[config.mk]
export PLATFORM = ihp-sg13g2
export DESIGN_NAME = if_stage
export DESIGN_NICKNAME = d
export VERILOG_FILES = /design/src/rtl/cpu_pkg.sv /design/src/rtl/if_stage_ifid_reg.sv /design/src/rtl/if_stage.sv
export SDC_FILE = /design/constraint.sdc
export NUM_CORES = 1
export LEC_CHECK = 0
export BUFFER_PORTS_ARGS = -buffer_cell sg13g2_buf_2
export CAP_MARGIN = 30
export CORE_MARGIN = 25
export CORE_UTILIZATION = 35
export CTS_BUF_LIST = sg13g2_buf_4 sg13g2_buf_8 sg13g2_buf_16
export DETAILED_ROUTE_END_ITERATION = 10
export GPL_TIMING_DRIVEN = 0
export RECOVER_POWER = 25
export SETUP_SLACK_MARGIN = 0.4
export SLEW_MARGIN = 10
export SYNTH_ARGS = -nofsm -noshare
export SYNTH_HDL_FRONTEND = slang
export SYNTH_HIERARCHICAL = 1
export SYNTH_SLANG_ARGS = --single-unit
[constraint.sdc]
create_clock -name CLOCK -period 1.3 [get_ports CLOCK]
set_input_delay 0.195 -clock CLOCK [delete_from_list [all_inputs] [get_ports CLOCK]]
set_output_delay 0.195 -clock CLOCK [all_outputs]
set_load 0.01 [all_outputs]
[src/rtl/cpu_pkg.sv]
// Shared pipeline definitions: default widths, PC step, bubble encoding
// and the fetch-state encoding used by the IF stage.
package cpu_pkg;
  localparam int CPU_ADDR_W  = 64;
  localparam int CPU_INSTR_W = 32;
  localparam int PC_INCR     = 4;
  localparam logic [CPU_INSTR_W-1:0] NOP_INSTR = '0;

  typedef enum logic {
    S_REQ  = 1'b0,
    S_HOLD = 1'b1
  } fetchState_t;
endpackage

[src/rtl/if_stage_ifid_reg.sv]
// IF/ID pipeline register: synchronous reset, flush, load enable and a
// bubble input that turns the slot into a NOP while keeping its PC.
module ifid_reg
  import cpu_pkg::*;
#(
  parameter int ADDR_W  = CPU_ADDR_W,
  parameter int INSTR_W = CPU_INSTR_W
) (
  input  logic               clock,
  input  logic               reset,
  input  logic               load,
  input  logic               flush,
  input  logic               bubble,
  input  logic [ADDR_W-1:0]  pcIn,
  input  logic [INSTR_W-1:0] instrIn,
  input  logic               validIn,
  output logic [ADDR_W-1:0]  pcOut,
  output logic [INSTR_W-1:0] instrOut,
  output logic               validOut
);

  // Reset and flush both clear the whole slot; a bubble only kills the
  // instruction so the held PC stays visible to decode.
  always_ff @(posedge clock) begin
    if (reset || flush) begin
      pcOut    <= '0;
      instrOut <= INSTR_W'(NOP_INSTR);
      validOut <= 1'b0;
    end else if (load) begin
      pcOut    <= pcIn;
      instrOut <= instrIn;
      validOut <= validIn;
    end else if (bubble) begin
      instrOut <= INSTR_W'(NOP_INSTR);
      validOut <= 1'b0;
    end
  end

endmodule

[src/rtl/if_stage.sv]
// LEGv8 instruction-fetch stage: PC, two-state fetch FSM and a one-entry
// skid buffer that catches an instruction returning during a stall.
module if_stage
  import cpu_pkg::*;
#(
  parameter int                ADDR_W   = CPU_ADDR_W,
  parameter int                INSTR_W  = CPU_INSTR_W,
  parameter logic [ADDR_W-1:0] RESET_PC = '0
) (
  input  logic               CLOCK,
  input  logic               RESET,
  input  logic               PCWire,
  input  logic               IFID_Write,
  input  logic               Branch_Taken,
  input  logic [ADDR_W-1:0]  Branch_Target,
  output logic               imem_req,
  output logic [ADDR_W-1:0]  imem_addr,
  input  logic               imem_ready,
  input  logic [INSTR_W-1:0] imem_rdata,
  output logic [ADDR_W-1:0]  IFID_PC,
  output logic [INSTR_W-1:0] IFID_Instruction,
  output logic               IFID_Valid
);

  fetchState_t        state;
  logic [ADDR_W-1:0]  pc;
  logic [ADDR_W-1:0]  bufPc;
  logic [INSTR_W-1:0] bufInstr;
  logic               bufValid;
  logic               reqReg;
  logic               adv;

  logic               ifidLoad;
  logic               ifidBubble;
  logic [ADDR_W-1:0]  ifidPcIn;
  logic [INSTR_W-1:0] ifidInstrIn;
  logic               ifidValidIn;

  assign adv       = PCWire & IFID_Write;
  assign imem_req  = reqReg;
  assign imem_addr = pc;

  // A ready response that cannot advance is parked in the skid buffer and
  // fetching pauses until the hazard unit releases the pipeline.
  always_ff @(posedge CLOCK) begin
    if (RESET) begin
      state    <= S_REQ;
      reqReg   <= 1'b1;
      pc       <= RESET_PC;
      bufPc    <= '0;
      bufInstr <= '0;
      bufValid <= 1'b0;
    end else if (Branch_Taken) begin
      state    <= S_REQ;
      reqReg   <= 1'b1;
      pc       <= Branch_Target;
      bufValid <= 1'b0;
    end else begin
      case (state)
        S_REQ: begin
          if (imem_ready) begin
            if (adv) begin
              pc <= pc + ADDR_W'(PC_INCR);
            end else begin
              bufPc    <= pc;
              bufInstr <= imem_rdata;
              bufValid <= 1'b1;
              state    <= S_HOLD;
              reqReg   <= 1'b0;
            end
          end
        end
        S_HOLD: begin
          if (adv) begin
            pc       <= pc + ADDR_W'(PC_INCR);
            bufValid <= 1'b0;
            state    <= S_REQ;
            reqReg   <= 1'b1;
          end
        end
        default: begin
          state  <= S_REQ;
          reqReg <= 1'b1;
        end
      endcase
    end
  end

  // IF/ID source selection: the skid buffer drains first, otherwise the
  // live memory response; a missing response under advance is a bubble.
  always_comb begin
    ifidLoad    = 1'b0;
    ifidBubble  = 1'b0;
    ifidPcIn    = pc;
    ifidInstrIn = imem_rdata;
    ifidValidIn = 1'b1;
    if (state == S_HOLD) begin
      ifidLoad    = adv;
      ifidPcIn    = bufPc;
      ifidInstrIn = bufInstr;
      ifidValidIn = bufValid;
    end else if (imem_ready) begin
      ifidLoad = adv;
    end else begin
      ifidBubble = adv;
    end
  end

  ifid_reg #(
    .ADDR_W (ADDR_W),
    .INSTR_W(INSTR_W)
  ) ifidReg (
    .clock   (CLOCK),
    .reset   (RESET),
    .load    (ifidLoad),
    .flush   (Branch_Taken),
    .bubble  (ifidBubble),
    .pcIn    (ifidPcIn),
    .instrIn (ifidInstrIn),
    .validIn (ifidValidIn),
    .pcOut   (IFID_PC),
    .instrOut(IFID_Instruction),
    .validOut(IFID_Valid)
  );

endmodule

Word-level counts from Yosys, hierarchy flattened
Cells that the tools add are included.

Reduce and logical (&&, ||, !) cells: 5. Muxes and demuxes: 26. $add $sub $neg: 1. Equality and inequality tests: 4. Bitwise operators: 4.

Operators by type and width (count): $mux 64 (4); $pmux 64 s2 (1); $mux 32 (3); $add 64x3->64 const B (1); $mux 1 (15); $pmux 1 s2 (3); $ne 2x2->1 const B (2); $reduce_and 4->1 (1); $ne 3x3->1 const B (1); $not 1->1 (3); $reduce_and 3->1 (1); $ne 2x1->1 const B (1); $reduce_bool 2->1 (1); $reduce_or 2->1 (1); $and 1x1->1 (1); $logic_or 1x1->1 (1).

Register bits after elaboration: 260. Output and inout port bits: 162. Input port bits: 102. Logic and storage cells: 49.

Longest topological paths before layout
Gate-level depths: netlist of run 1.

Word-level depth: 5. Gate-level depth with buffers: 10. Gate-level depth less buffers: 5.

Hierarchy
Netlist of run 1, hierarchy kept.

Modules (own cells, without submodules): if_stage (cells an instance 1119, sequential area each 7985.2 sq um, area an instance 17213.2 sq um, instances 1); ifid_reg (cells an instance 459, sequential area each 4751.9 sq um, area an instance 8221.0 sq um, instances 1).

Worst setup path before layout of run 1
No wires, ideal clock.

Kind: flip-flop to flip-flop. Start: register pc[12] (netlist: imem_addr[12]). End: register pc[38] (netlist: imem_addr[38]). Library setup time: 0.130 ns. Period minus slack after synthesis: 1.423 ns. Setup slack: -0.123 ns. Required time: 1.170 ns. Buffers on the path: 2. Cell stages (with the launch flop): 8. Data arrival time: 1.293 ns. Cell sequence: dfrbpq_1 > nand4_1 > or4_1 > buf_4 > buf_2 > nor4_1 > mux2_1 > nor3_1.

Cells in the longest elaborated chain, start to end: 5.

Ends and longest elaborated chain: from (decl) (RTL line if_stage.sv:26) `logic [ADDR_W-1:0] pc;`; from (signal assigned) (RTL line if_stage.sv:56) `pc <= Branch_Target;`; from (signal assigned) (RTL line if_stage.sv:63) `pc <= pc + ADDR_W'(PC_INCR);`; from (signal assigned) (RTL line if_stage.sv:75) `pc <= pc + ADDR_W'(PC_INCR);`; $add 64x3->64 (*) (RTL line if_stage.sv:63, if_stage.sv:75); $mux 64 (*) (RTL line if_stage.sv:62, if_stage.sv:74); $mux 64 (RTL line if_stage.sv:61) `if (imem_ready) begin`; $pmux 64 s2 (*) (RTL line if_stage.sv:59) `case (state)`; $mux 64 (*) (RTL line if_stage.sv:53) `end else if (Branch_Taken) begin`.

Every way passes the cells marked *; elsewhere a longest branch is shown, timed or not. The select of a mux whose other input is x is not followed. A chain may end at the register's enable or synchronous reset.

Worst setup path after layout of run 1
Start: register pc[15] (netlist: imem_addr[15]). End: register pc[36] (netlist: imem_addr[36]).

The elaborated chain is that of the path after synthesis.

==> summary.md, run 1 <==
| Metric | Value |
|---|---|
| Status | finished, violations left |
| Failing checks | setup timing |
| CTS Buf Count | between 40 and 50 |
| Area leader, netlist | dfrbpq_1 |
| Delay-heaviest family, CP | simple AND/OR/NAND/NOR gates |
| Fmax | around 590 MHz |
| Final hold viol count | 0 |
| YS warnings | 4 |
| Die W | 319.6 um |
| Largest net degree at the start of global routing | 11 |
| Mapped Avg Cell Area | about 16 um2 |
| Max-cap viol count | 0 |
| Reg2reg start | imem_addr[15] |
| Die area | 102100 um2 |
| Initial antenna violation count | 0 |
| Core area | 71120 um2 |
| DPL Wire Length | 61000 um |
| Hold Path End | imem_addr[37] |
| Max FO, Critical Path | 4 |
| Final core utilization | 61.00% |
| Metal2 wire length | between 40000 and 50000 um |
| R2r endpoint | imem_addr[36] |
| Final worst path period share | 130.4% |
| Post-DRT Antenna Nets | 0 |
| Worst vdd ir | 0.01981 V |
| Place WS | -1.181 ns |
| Area delta synth->final | 70.57% |
| Filler cell count | 3505 |
| Leakage power | 2208 nW |
| Final GP Congestion | 0.5362 |
| Storage cell area | roughly 13000 um2 |
| Clock tree buffer depth | 3 |
| Final hold slack | between 0.04 and 0.05 ns |
| Setup crit end kind | register |
| Critical Path Most Common Cell | buf_8 |
| Cell Pwr Density | about 500 nW/um2 |
| HP Start | Branch_Target[37] |
| Nets | 2545 |
| Vias in the first global route | 14367 |
| H-tree depth | 3 |
| Root Driver | buf_8 |
| Gr ovfl total | 0 |
| DRT Pass-1 Iters | 5 |
| Unrepaired setup endpoints after global routing | yes |
| Worst Path Buf+Inv | 7 |
| Crit-path slowest cell | or4_1 |
| Critical-path cell list | buf_2 -> buf_8 -> nand4_1 -> or4_1 -> buf_8 -> buf_16 -> buf_8 -> buf_16 -> nor4_2 -> buf_1 -> and4_1 -> nor3_2 |
| Vias | 14102 |
| Worst slew pin tran | 0.4042 ns |
| Placed cells | 2217 |
| DRC | 0 |
| Ant. Diodes | 0 |
| First-pass GRT wire length | ~120000 um |
| Reg clk slew, reported paths | 0.03 ns |
| Area of the mapped netlist | 25430 um2 |
| Rows | 70 |
| Top_reg_cell synth | dfrbpq_1 |
| Share of layout cells above drive strength 1 | 44.83% |
| Boundary Pins | between 200 and 300 |
| Skew final | 0.009602 ns |
| Yosys reg bits | 260 |
| Metal4 wire len | 3644 um |
| Initial core utilization | between 30 and 40% |
| # Taps | 0 |
| Critical Path Source Type | register |
| Post-synth cell types | 33 |
| CTS tree | built |
| Final cell count without fillers | 2449 |
| Die Ht | around 320 um |
| Multi-input logic area | 13250 um2 |
| Metal3 routed WL | between 30000 and 40000 um |
| Max-fanout violation count | 0 |
| Worst r2r path cells | 12 |
| Total clock sinks | 260 |
| Starting DRT DRC Count | around 920 |
| WL/cell | 33.71 um |
| Pins Over Slew Limit | 0 |
| Minimum clock period | between 1.5 and 2 ns |
| Reg2reg setup slack | -0.40 ns |
| CP required | 1.50 ns |
| Top cell type's share of synthesized area | 50.08% |
| Ranking of synthesized cells by area | dfrbpq_1, nand2_1, a21oi_1 |
| Setup Crit Path Kind | reg2reg |
| Sequential share of the synthesized area | 50.08% |
| Slowest cell delay on critical path | 0.28 ns |
| Final setup vio count | roughly 250 |
| DR vias/cell | 5.758 |
| Port Buf Inserts | 263 |
| Critical Path AT | between 1.5 and 2 ns |
| Clock Latency Late Sink | 0.32 ns |
| Hold Crit Depth | 3 |
| Tot GR Track Use | 10.05% |
| Slew headroom | 83.88% |
| Setup ws final | -0.3952 ns |
| HP Class | in2reg |
| Detailed Route WL | 82550 um |
| Gate Count Post-Synth | 1578 |
## per-stage QoR
step | instance area, um2 | TNS [ns] | power [mW]
5_1_grt | 43380 | -56.50 | 22.29
3_5_place_dp | 32050 | -187.06 | 13.09
3_3_place_gp | 31190 | -13.72 | 12.96
4_1_cts | 40390 | -28.32 | 21.37
2_1_floorplan | 28810 | -0.8563 | 12.36
6_report | 43380 | -37.24 | 21.75
## synthesized netlist by cell type (22+ instances only)
cell type and number:
nor2b_2 30, nand2b_1 102, nor2_1 51, buf_1 96, inv_1 22, dfrbpq_1 260, nor4_1 45, or2_1 27
o21ai_1 71, nand3_1 26, and4_1 28, nand2_1 346, a21oi_1 219, buf_2 30, mux2_1 90, nor3_1 30
## layer usage
layer	vias up	track usage [%]	part of all wire (%)
Metal4	4	0.3232	4.4
Metal3	452	15.70	43
Metal5	-	0	0.022
Metal1	7031	-	-
Metal2	6615	25.13	53
## layout make-up
| cell class | count | share of cell area, % |
|---|---|---|
| multi-input cells | 1143 | 30.53 |
| flip-flops and latches | 260 | 29.57 |
| repair buffers | 563 | 22.01 |
| plain buffers | 151 | 8.557 |
| clock buffers | 49 | 4.671 |
| tie cells | 260 | 4.349 |
| inverters | 22 | 0.2886 |
| clock inverters | 1 | 0.02509 |
## layout by cell type, fill, tap and decap left out, drive strengths merged, types with 17 or more instances in the layout
cell type,netlist,routed
buf,151,761
nand2,346,346
tiehi,2,260
dfrbpq,260,260
a21oi,219,219
nand2b,102,102
mux2,90,90
o21ai,71,71
nor2,51,51
nor4,46,46
nor2b,40,40
nor3,32,32
and4,28,28
or2,27,27
nand3,26,26
inv,22,23
nand4,17,17
## worst register-to-register path, stage delays in order, from the launching register on
cell and delay [ns]:
dfrbpq_1 0.18, buf_2 0.08, buf_8 0.07, nand4_1 0.09, or4_1 0.28, buf_8 0.11
buf_16 0.08, buf_8 0.07, buf_16 0.07, nor4_2 0.21, buf_1 0.13, and4_1 0.16
nor3_2 0.05
## state kept, by name, summed over array words and instances, names as in the netlist
name              count
imem_req              1
bufValid              1
state                 1
ifidReg/validOut      1
ifidReg/instrOut     32
imem_addr            64
bufInstr             32
ifidReg/pcOut        64
bufPc                64
## timing repair
item,4_1_cts,5_1_grt
hold buffers,0,2
setup endpoints to repair,301,304
gates resized for setup,648,301
endpoints found under the hold margin,0,2
setup buffers,114,65
pin swaps,209,170
## worst max path at each step
stage | startpoint | endpoint | depth (start not counted)
2_1_floorplan | imem_addr[30] | imem_addr[44] | 8
3_3_place_gp | imem_addr[10] | imem_addr[39] | 7
3_5_place_dp | state | ifidReg/instrOut[25] | 11
4_1_cts | imem_addr[15] | imem_addr[61] | 13
5_1_grt | imem_addr[15] | imem_addr[36] | 12
6_report | imem_addr[15] | imem_addr[36] | 12
## logic make-up after synthesis
| group | after synthesis | share of synthesized area, % |
|---|---|---|
| compound gates | 294 | 10.55 |
| xor+xnor | 15 | 0.8560 |
| buf+inv | 173 | 6.499 |
| flops | 260 | 50.08 |
| mux | 90 | 6.420 |
| other cells | 2 | 0.05707 |
| simple gates | 744 | 25.54 |
## power by group
part,switching [mW],internal [mW],total (mW)
registers,0.159,11.2,11.3
clock network,2.63,4.97,7.60
logic,1.24,1.60,2.83
total,4.03,17.7,21.8
No activity file was read; power rests on OpenSTA's default activity.
==> run 2, diff against run 1 <==
--- a/config.mk
+++ b/config.mk
@@ -12,6 +12,7 @@
 export CTS_BUF_LIST = sg13g2_buf_4 sg13g2_buf_8 sg13g2_buf_16
 export DETAILED_ROUTE_END_ITERATION = 10
 export GPL_TIMING_DRIVEN = 0
+export PLACE_DENSITY = 0.63
 export RECOVER_POWER = 25
 export SETUP_SLACK_MARGIN = 0.4
 export SLEW_MARGIN = 10
==> run 2 against run 1 <==
  * The flow still finishes with violations (setup timing)
  * Sequential power is essentially flat
  * Global-route usage fell by 0.27 points
  * Via count is 2.5% lower
  * Cell count fell by 2.3%
  * Non-clock buffer count is 57 lower
  * Die area stayed put
  * Clock power barely moved
  * Clock skew grew 0.0020 ns
  * Power is 1.9% lower
  * Clock-buffer cell count unchanged
  * Critical path type unchanged
  * Largest cell class is now multi-input gates
  * Largest power group unchanged
==> summary.md, run 2 (synthesis gave the netlist of run 1 again) <==
| Metric | Value |
|---|---|
| Status | finished, violations left (unchanged) |
| Failing checks | setup timing (unchanged) |
| Cell Pwr Density | 528.1 nW/um2 (was 501.3 nW/um2) |
| CTS Buf Count | 42 (unchanged) |
| Setup Crit Path Kind | reg2reg (unchanged) |
| Metal4 Use GR | 0.2610% (was 0.3232%) |
| GR Util Metal2 | 24.40% (was 25.13%) |
| CTS tree | built (unchanged) |
| Initial core utilization | 35.76% (unchanged) |
| Slew headroom | 85.23% (was 83.88%) |
| Worst slew pin tran | 0.3704 ns (was 0.4042 ns) |
| Worst setup path end | imem_addr[47] (was imem_addr[36]) |
| Minimum clock period | 1.696 ns (was 1.695 ns) |
| Final hold slack | 0.05006 ns (was 0.04873 ns) |
| Die Ht | 319.6 um (unchanged) |
| Area delta synth->final | 58.77% (was 70.57%) |
| Reg2reg setup slack | -0.40 ns (about the same) |
| Critical Path Source Type | register (unchanged) |
| Skew final | 0.01157 ns (was 0.009602 ns) |
| DRT Pass-1 Iters | 5 (unchanged) |
| Reg clk slew, reported paths | 0.03 ns (about the same) |
| Hold buffer count at cts | 0 (unchanged) |
| H-tree depth | 3 (unchanged) |
| Vias in the first global route | 13925 (was 14367) |
| Final hold viol count | 0 (unchanged) |
| DPL Wire Length | 60810 um (was 61000 um) |
| Core area | 71120 um2 (unchanged) |
| Unrepaired setup endpoints after global routing | yes (unchanged) |
| Max-fanout violation count | 0 (unchanged) |
| # Taps | 0 (unchanged) |
| Initial antenna violation count | 0 (unchanged) |
| Metal3 Usage GRT | 15.36% (was 15.70%) |
| Critical Path AT | 1.89 ns (was 1.90 ns) |
| Die area | 102100 um2 (unchanged) |
| Tot GR Track Use | 9.776% (was 10.05%) |
| Power, Total | 21.33 mW (was 21.75 mW) |
| Share of layout cells above drive strength 1 | 38.88% (was 44.83%) |
| Reg2reg start | imem_addr[15] (unchanged) |
| Starting DRT DRC Count | 899 (was 924) |
| Largest net degree at the start of global routing | 9 (was 11) |
| Fmax | 589.5 MHz (was 589.9 MHz) |
| Die W | 319.6 um (unchanged) |
| R2r endpoint | imem_addr[47] (was imem_addr[36]) |
| Final setup vio count | 223 (was 247) |
| First-pass GRT wire length | 111900 um (was 115600 um) |
| Max FO, Critical Path | 8 (was 4) |
| Crit. Startpoint | imem_addr[15] (unchanged) |
| Worst vdd ir | 0.009394 V (was 0.01981 V) |
| Root Driver | buf_8 (unchanged) |
| Port Buf Inserts | 263 (unchanged) |
| Final GP Congestion | 0.5374 (was 0.5362) |
| Leakage power | 2301 nW (was 2208 nW) |
| CP required | 1.50 ns (about the same) |
| Rows | 70 (unchanged) |
| Total clock sinks | 260 (unchanged) |
| GR peak layer | Metal2 (unchanged) |
| Max-cap viol count | 0 (unchanged) |
| Final worst path period share | 130.5% (was 130.4%) |
| WL/cell | 33.45 um (was 33.71 um) |
| Gr ovfl total | 0 (unchanged) |
| Boundary Pins | 264 (unchanged) |
| Pins Over Slew Limit | 0 (unchanged) |
| Detailed Route WL | 80020 um (was 82550 um) |
| Post-DRT Antenna Nets | 0 (unchanged) |
| Setup crit end kind | register (unchanged) |
| Clock Latency Late Sink | 0.33 ns (was 0.32 ns) |
| Clock tree buffer depth | 3 (unchanged) |
| DRC | 0 (unchanged) |
| Most common cell after layout, fill and taps aside | buf_2 (was tiehi) |
| Setup ws final | -0.3964 ns (was -0.3952 ns) |
| Ant. Diodes | 0 (unchanged) |
| Most frequent cells in the layout | buf_2, tiehi, dfrbpq_1 (was tiehi, nand2_2, buf_2) |
| DR vias/cell | 5.747 (was 5.758) |
| Worst r2r path cells | 12 (unchanged) |
| Vias | 13748 (was 14102) |
| Nets | 2488 (was 2545) |
| HP Class | in2reg (unchanged) |
## run 2: cell type report
cell class / instances / area (um2)
plain buffers: 151 / 3358
clock buffers: 49 / 2027
clock inverters: 1 / 10.89
fillers: 3725 / 30740
inverters: 22 / 123.4
multi-input cells: 1143 / 12810
flip-flops and latches: 260 / 12770
tie cells: 260 / 1887
repair buffers: 506 / 7395
## run 2: power by group
group,total (mW),switching [mW],internal [mW]
Combinational,2.44,1.13,1.30
Clock,7.60,2.63,4.97
Sequential,11.3,0.158,11.1
## run 2: critical path, stage by stage (launching register included)
cell and delay [ns]:
dfrbpq_1 0.18, buf_2 0.09, buf_8 0.07, nand4_1 0.10, or4_1 0.29, buf_8 0.11, buf_16 0.07, nor3_2 0.13
buf_2 0.14, buf_8 0.09, buf_16 0.07, and4_1 0.18, nor4_2 0.04
## run 2: metal layers
layer	wire, um	share of wire, %
Metal5	8	0.010
Metal3	34560	43
Metal2	42200	53
Metal4	3244	4.1
## run 2: what timing repair did
| action | 4_1_cts | 5_1_grt |
|---|---|---|
| setup buffers | 89 | 36 |
| endpoints found under the setup margin | 301 | 310 |
| pin swaps | 117 | 121 |
| gates resized for setup | 360 | 339 |
## run 2: worst min-delay path by stage
stage	slack, ns	cells after the start	end	startpoint
after floorplan	0.27	2	bufInstr[16]	bufInstr[16]
after detailed placement	0.29	2	bufInstr[1]	bufInstr[1]
after CTS	0.01	3	bufInstr[11]	imem_rdata[11]
after global placement	0.28	2	bufInstr[18]	bufInstr[18]
after global routing	0.001	3	imem_addr[18]	Branch_Target[18]
final	0.05	3	imem_addr[18]	Branch_Target[18]
## run 2: stage by stage
| step | instance area [um2] | worst slack (ns) | instances | TNS, ns | utilization [%] |
|---|---|---|---|---|---|
| final | 40380 | -0.3964 | 2392 | -22.66 | 56.78 |
| after detailed placement | 32050 | -1.213 | 2217 | -189.33 | 45.06 |
| after CTS | 37640 | -0.3592 | 2356 | -20.47 | 52.93 |
| after global routing | 40380 | -0.4876 | 2392 | -41.44 | 56.78 |
| after floorplan | 28810 | -0.04073 | 1836 | -0.8563 | - |
| after global placement | 31190 | -0.3271 | 2099 | -13.83 | 43.86 |
==> run 3, diff against run 2 <==
--- a/config.mk
+++ b/config.mk
@@ -8,11 +8,11 @@
 export BUFFER_PORTS_ARGS = -buffer_cell sg13g2_buf_2
 export CAP_MARGIN = 30
 export CORE_MARGIN = 25
-export CORE_UTILIZATION = 35
+export CORE_UTILIZATION = 30
 export CTS_BUF_LIST = sg13g2_buf_4 sg13g2_buf_8 sg13g2_buf_16
 export DETAILED_ROUTE_END_ITERATION = 10
 export GPL_TIMING_DRIVEN = 0
-export PLACE_DENSITY = 0.63
+export PLACE_DENSITY = 0.56
 export RECOVER_POWER = 25
 export SETUP_SLACK_MARGIN = 0.4
 export SLEW_MARGIN = 10
==> run 3 against run 2 <==
  * The flow still finishes with violations (setup timing)
  * Cell count increased by 1.4%
  * Register-to-register slack improved by 0.03 ns
  * Sequential power about the same
  * First-iteration DRC count decreased by 25%
  * Die area increased by 14%
  * Power increased by 3.7%
  * Clock power increased by 8.4%
  * Sequential cell count unchanged
  * Critical path type unchanged
  * Critical endpoint is now state
  * Largest cell class unchanged
  * Highest routed layer unchanged
==> summary.md, run 3 (synthesis gave the netlist of run 1 again) <==
| Metric | Value |
|---|---|
| Critical Path Source Type | register (unchanged) |
| Core area | 83430 um2 (was 71120 um2) |
| DRC | 0 (unchanged) |
| Vias | 13643 (was 13748) |
| Vias in the first global route | 14202 (was 13925) |
| Placed cells | 2217 (unchanged) |
| Leakage power | 2994 nW (was 2301 nW) |
| # Taps | 0 (unchanged) |
| Final worst path period share | 128.0% (was 130.5%) |
| Tot GR Track Use | 9.003% (was 9.776%) |
| Reg2reg start | state (was imem_addr[15]) |
| Most frequent cells in the layout | buf_2, tiehi, dfrbpq_1 (unchanged) |
| Cell Pwr Density | 532.1 nW/um2 (was 528.1 nW/um2) |
| Setup crit end kind | register (unchanged) |
| Port Buf Inserts | 263 (unchanged) |
| Clock tree buffer depth | 3 (unchanged) |
| Worst slew pin tran | 0.3517 ns (was 0.3704 ns) |
| Final setup vio count | 247 (was 223) |
| Pins Over Slew Limit | 0 (unchanged) |
| Boundary Pins | 264 (unchanged) |
| Max-fanout violation count | 0 (unchanged) |
| H-tree depth | 3 (unchanged) |
| Storage cell area | 12820 um2 (was 12770 um2) |
| Hold buffer count at cts | 0 (unchanged) |
| Fmax | 600.7 MHz (was 589.5 MHz) |
| Die Ht | 341.2 um (was 319.6 um) |
| Final cell count without fillers | 2426 (was 2392) |
| Worst r2r path cells | 19 (was 12) |
| Filler cell count | 4788 (was 3725) |
| Starting DRT DRC Count | 677 (was 899) |
| Clock Latency Late Sink | 0.27 ns (was 0.33 ns) |
| Largest net degree at the start of global routing | 11 (was 9) |
| Die area | 116400 um2 (was 102100 um2) |
| Reg clk slew, reported paths | 0.03 ns (about the same) |
| Final GP Congestion | 0.5257 (was 0.5374) |
| DR vias/cell | 5.624 (was 5.747) |
| Setup Crit Path Kind | reg2reg (unchanged) |
| Unrepaired setup endpoints after global routing | yes (unchanged) |
| Reg2reg setup slack | -0.36 ns (was -0.40 ns) |
| Ant. Diodes | 0 (unchanged) |
| Most common cell after layout, fill and taps aside | buf_2 (unchanged) |
| Minimum clock period | 1.665 ns (was 1.696 ns) |
| HP Class | in2reg (unchanged) |
| Root Driver | buf_16 (was buf_8) |
| Area delta synth->final | 63.36% (was 58.77%) |
| Worst vdd ir | 0.04408 V (was 0.009394 V) |
| R2r endpoint | state (was imem_addr[47]) |
| Skew final | 0.006855 ns (was 0.01157 ns) |
| Hold Path End | bufInstr[9] (was imem_addr[18]) |
| Critical Path AT | 1.79 ns (was 1.89 ns) |
| Max FO, Critical Path | 3 (was 8) |
| Final hold viol count | 0 (unchanged) |
| WL/cell | 34.50 um (was 33.45 um) |
| Initial core utilization | 30.49% (was 35.76%) |
| Setup ws final | -0.3646 ns (was -0.3964 ns) |
| Detailed Route WL | 83700 um (was 80020 um) |
| Setup TNS | -26.77 ns (was -22.66 ns) |
| Share of layout cells above drive strength 1 | 42.42% (was 38.88%) |
| Nets | 2522 (was 2488) |
| HP Start | imem_rdata[9] (was Branch_Target[18]) |
| CTS tree | built (unchanged) |
| Die W | 341.2 um (was 319.6 um) |
| Post-DRT Antenna Nets | 0 (unchanged) |
| Multi-input logic area | 12980 um2 (was 12810 um2) |
| Final core utilization | 49.80% (was 56.78%) |
| CP required | 1.43 ns (was 1.50 ns) |
| Gr ovfl total | 0 (unchanged) |
| Rows | 76 (was 70) |
| Status | finished, violations left (unchanged) |
| Max-cap viol count | 0 (unchanged) |
| CTS Buf Count | 42 (unchanged) |
| Failing checks | setup timing (unchanged) |
| Slew headroom | 85.97% (was 85.23%) |
| First-pass GRT wire length | 116800 um (was 111900 um) |
| Place WS | -1.264 ns (was -1.213 ns) |
| Hold Crit Depth | 3 (unchanged) |
| DPL Wire Length | 64050 um (was 60810 um) |
| DRT Pass-1 Iters | 4 (was 5) |
| Initial antenna violation count | 0 (unchanged) |
| Total clock sinks | 260 (unchanged) |
==> run 3: cell count changes in the layout (fill, tap and decap cells not counted), sizes merged <==
cell / change
buf: +34
==> run 3: worst max-delay path by stage <==
stage                              from                   end  slack (ns)  cells after the start
final                             state                 state       -0.36                     19
after global routing      imem_addr[15]         imem_addr[60]       -0.47                     13
after CTS                 imem_addr[15]         imem_addr[59]       -0.33                     13
after detailed placement          state  ifidReg/instrOut[22]       -1.26                     11
after global placement    imem_addr[31]         imem_addr[44]       -0.35                      7
after floorplan           imem_addr[30]         imem_addr[44]       -0.04                      8
==> run 3: timing repair <==
item	in CTS	in global routing
setup buffers	108	50
setup endpoints to repair	286	300
pin swaps	149	118
resized for setup	508	309
==> run 3: cell type report <==
cell class,instances,area share [%]
clock inverters,1,0.02620
multi-input cells,1143,31.24
tie cells,260,4.541
clock buffers,49,5.349
flip-flops and latches,260,30.85
inverters,22,0.3100
plain buffers,151,8.105
repair buffers,540,19.58
==> run 3: report_power, final <==
part           total (mW)  switching (mW)  internal (mW)
Clock                8.24            2.75           5.49
Sequential           11.3           0.152           11.2
Combinational        2.56            1.18           1.38
==> run 3: worst max-delay path, cell delays in order (launching register included) <==
cell and delay [ns]:
dfrbpq_2 0.19, buf_8 0.07, buf_16 0.06, buf_16 0.06
nor2_2 0.04, buf_1 0.07, buf_1 0.07, buf_1 0.07
buf_1 0.06, buf_1 0.06, buf_1 0.07, buf_2 0.08
buf_2 0.08, buf_2 0.07, buf_1 0.07, buf_1 0.07
buf_1 0.06, buf_1 0.06, buf_1 0.07, nor4_2 0.12
==> run 3: routing by layer <==
metal   track usage, %  vias to the layer above  routed length, um
Metal3           14.62                      299              36480
Metal4          0.3048                        3               2305
Metal5               0                        -                  6
Metal1               -                     6984                  -
Metal2           21.81                     6357              44900
==> run 3: metrics by stage <==
| stage | area, um2 | hold slack (ns) | total power [mW] |
|---|---|---|---|
| after floorplan | 28810 | 0.2741 | 12.36 |
| after global placement | 31190 | 0.2819 | 12.99 |
| final | 41550 | 0.1028 | 22.11 |
| after detailed placement | 32050 | 0.2885 | 13.12 |
| after global routing | 41550 | 0.04517 | 22.67 |
| after CTS | 39260 | 0.04502 | 21.83 |
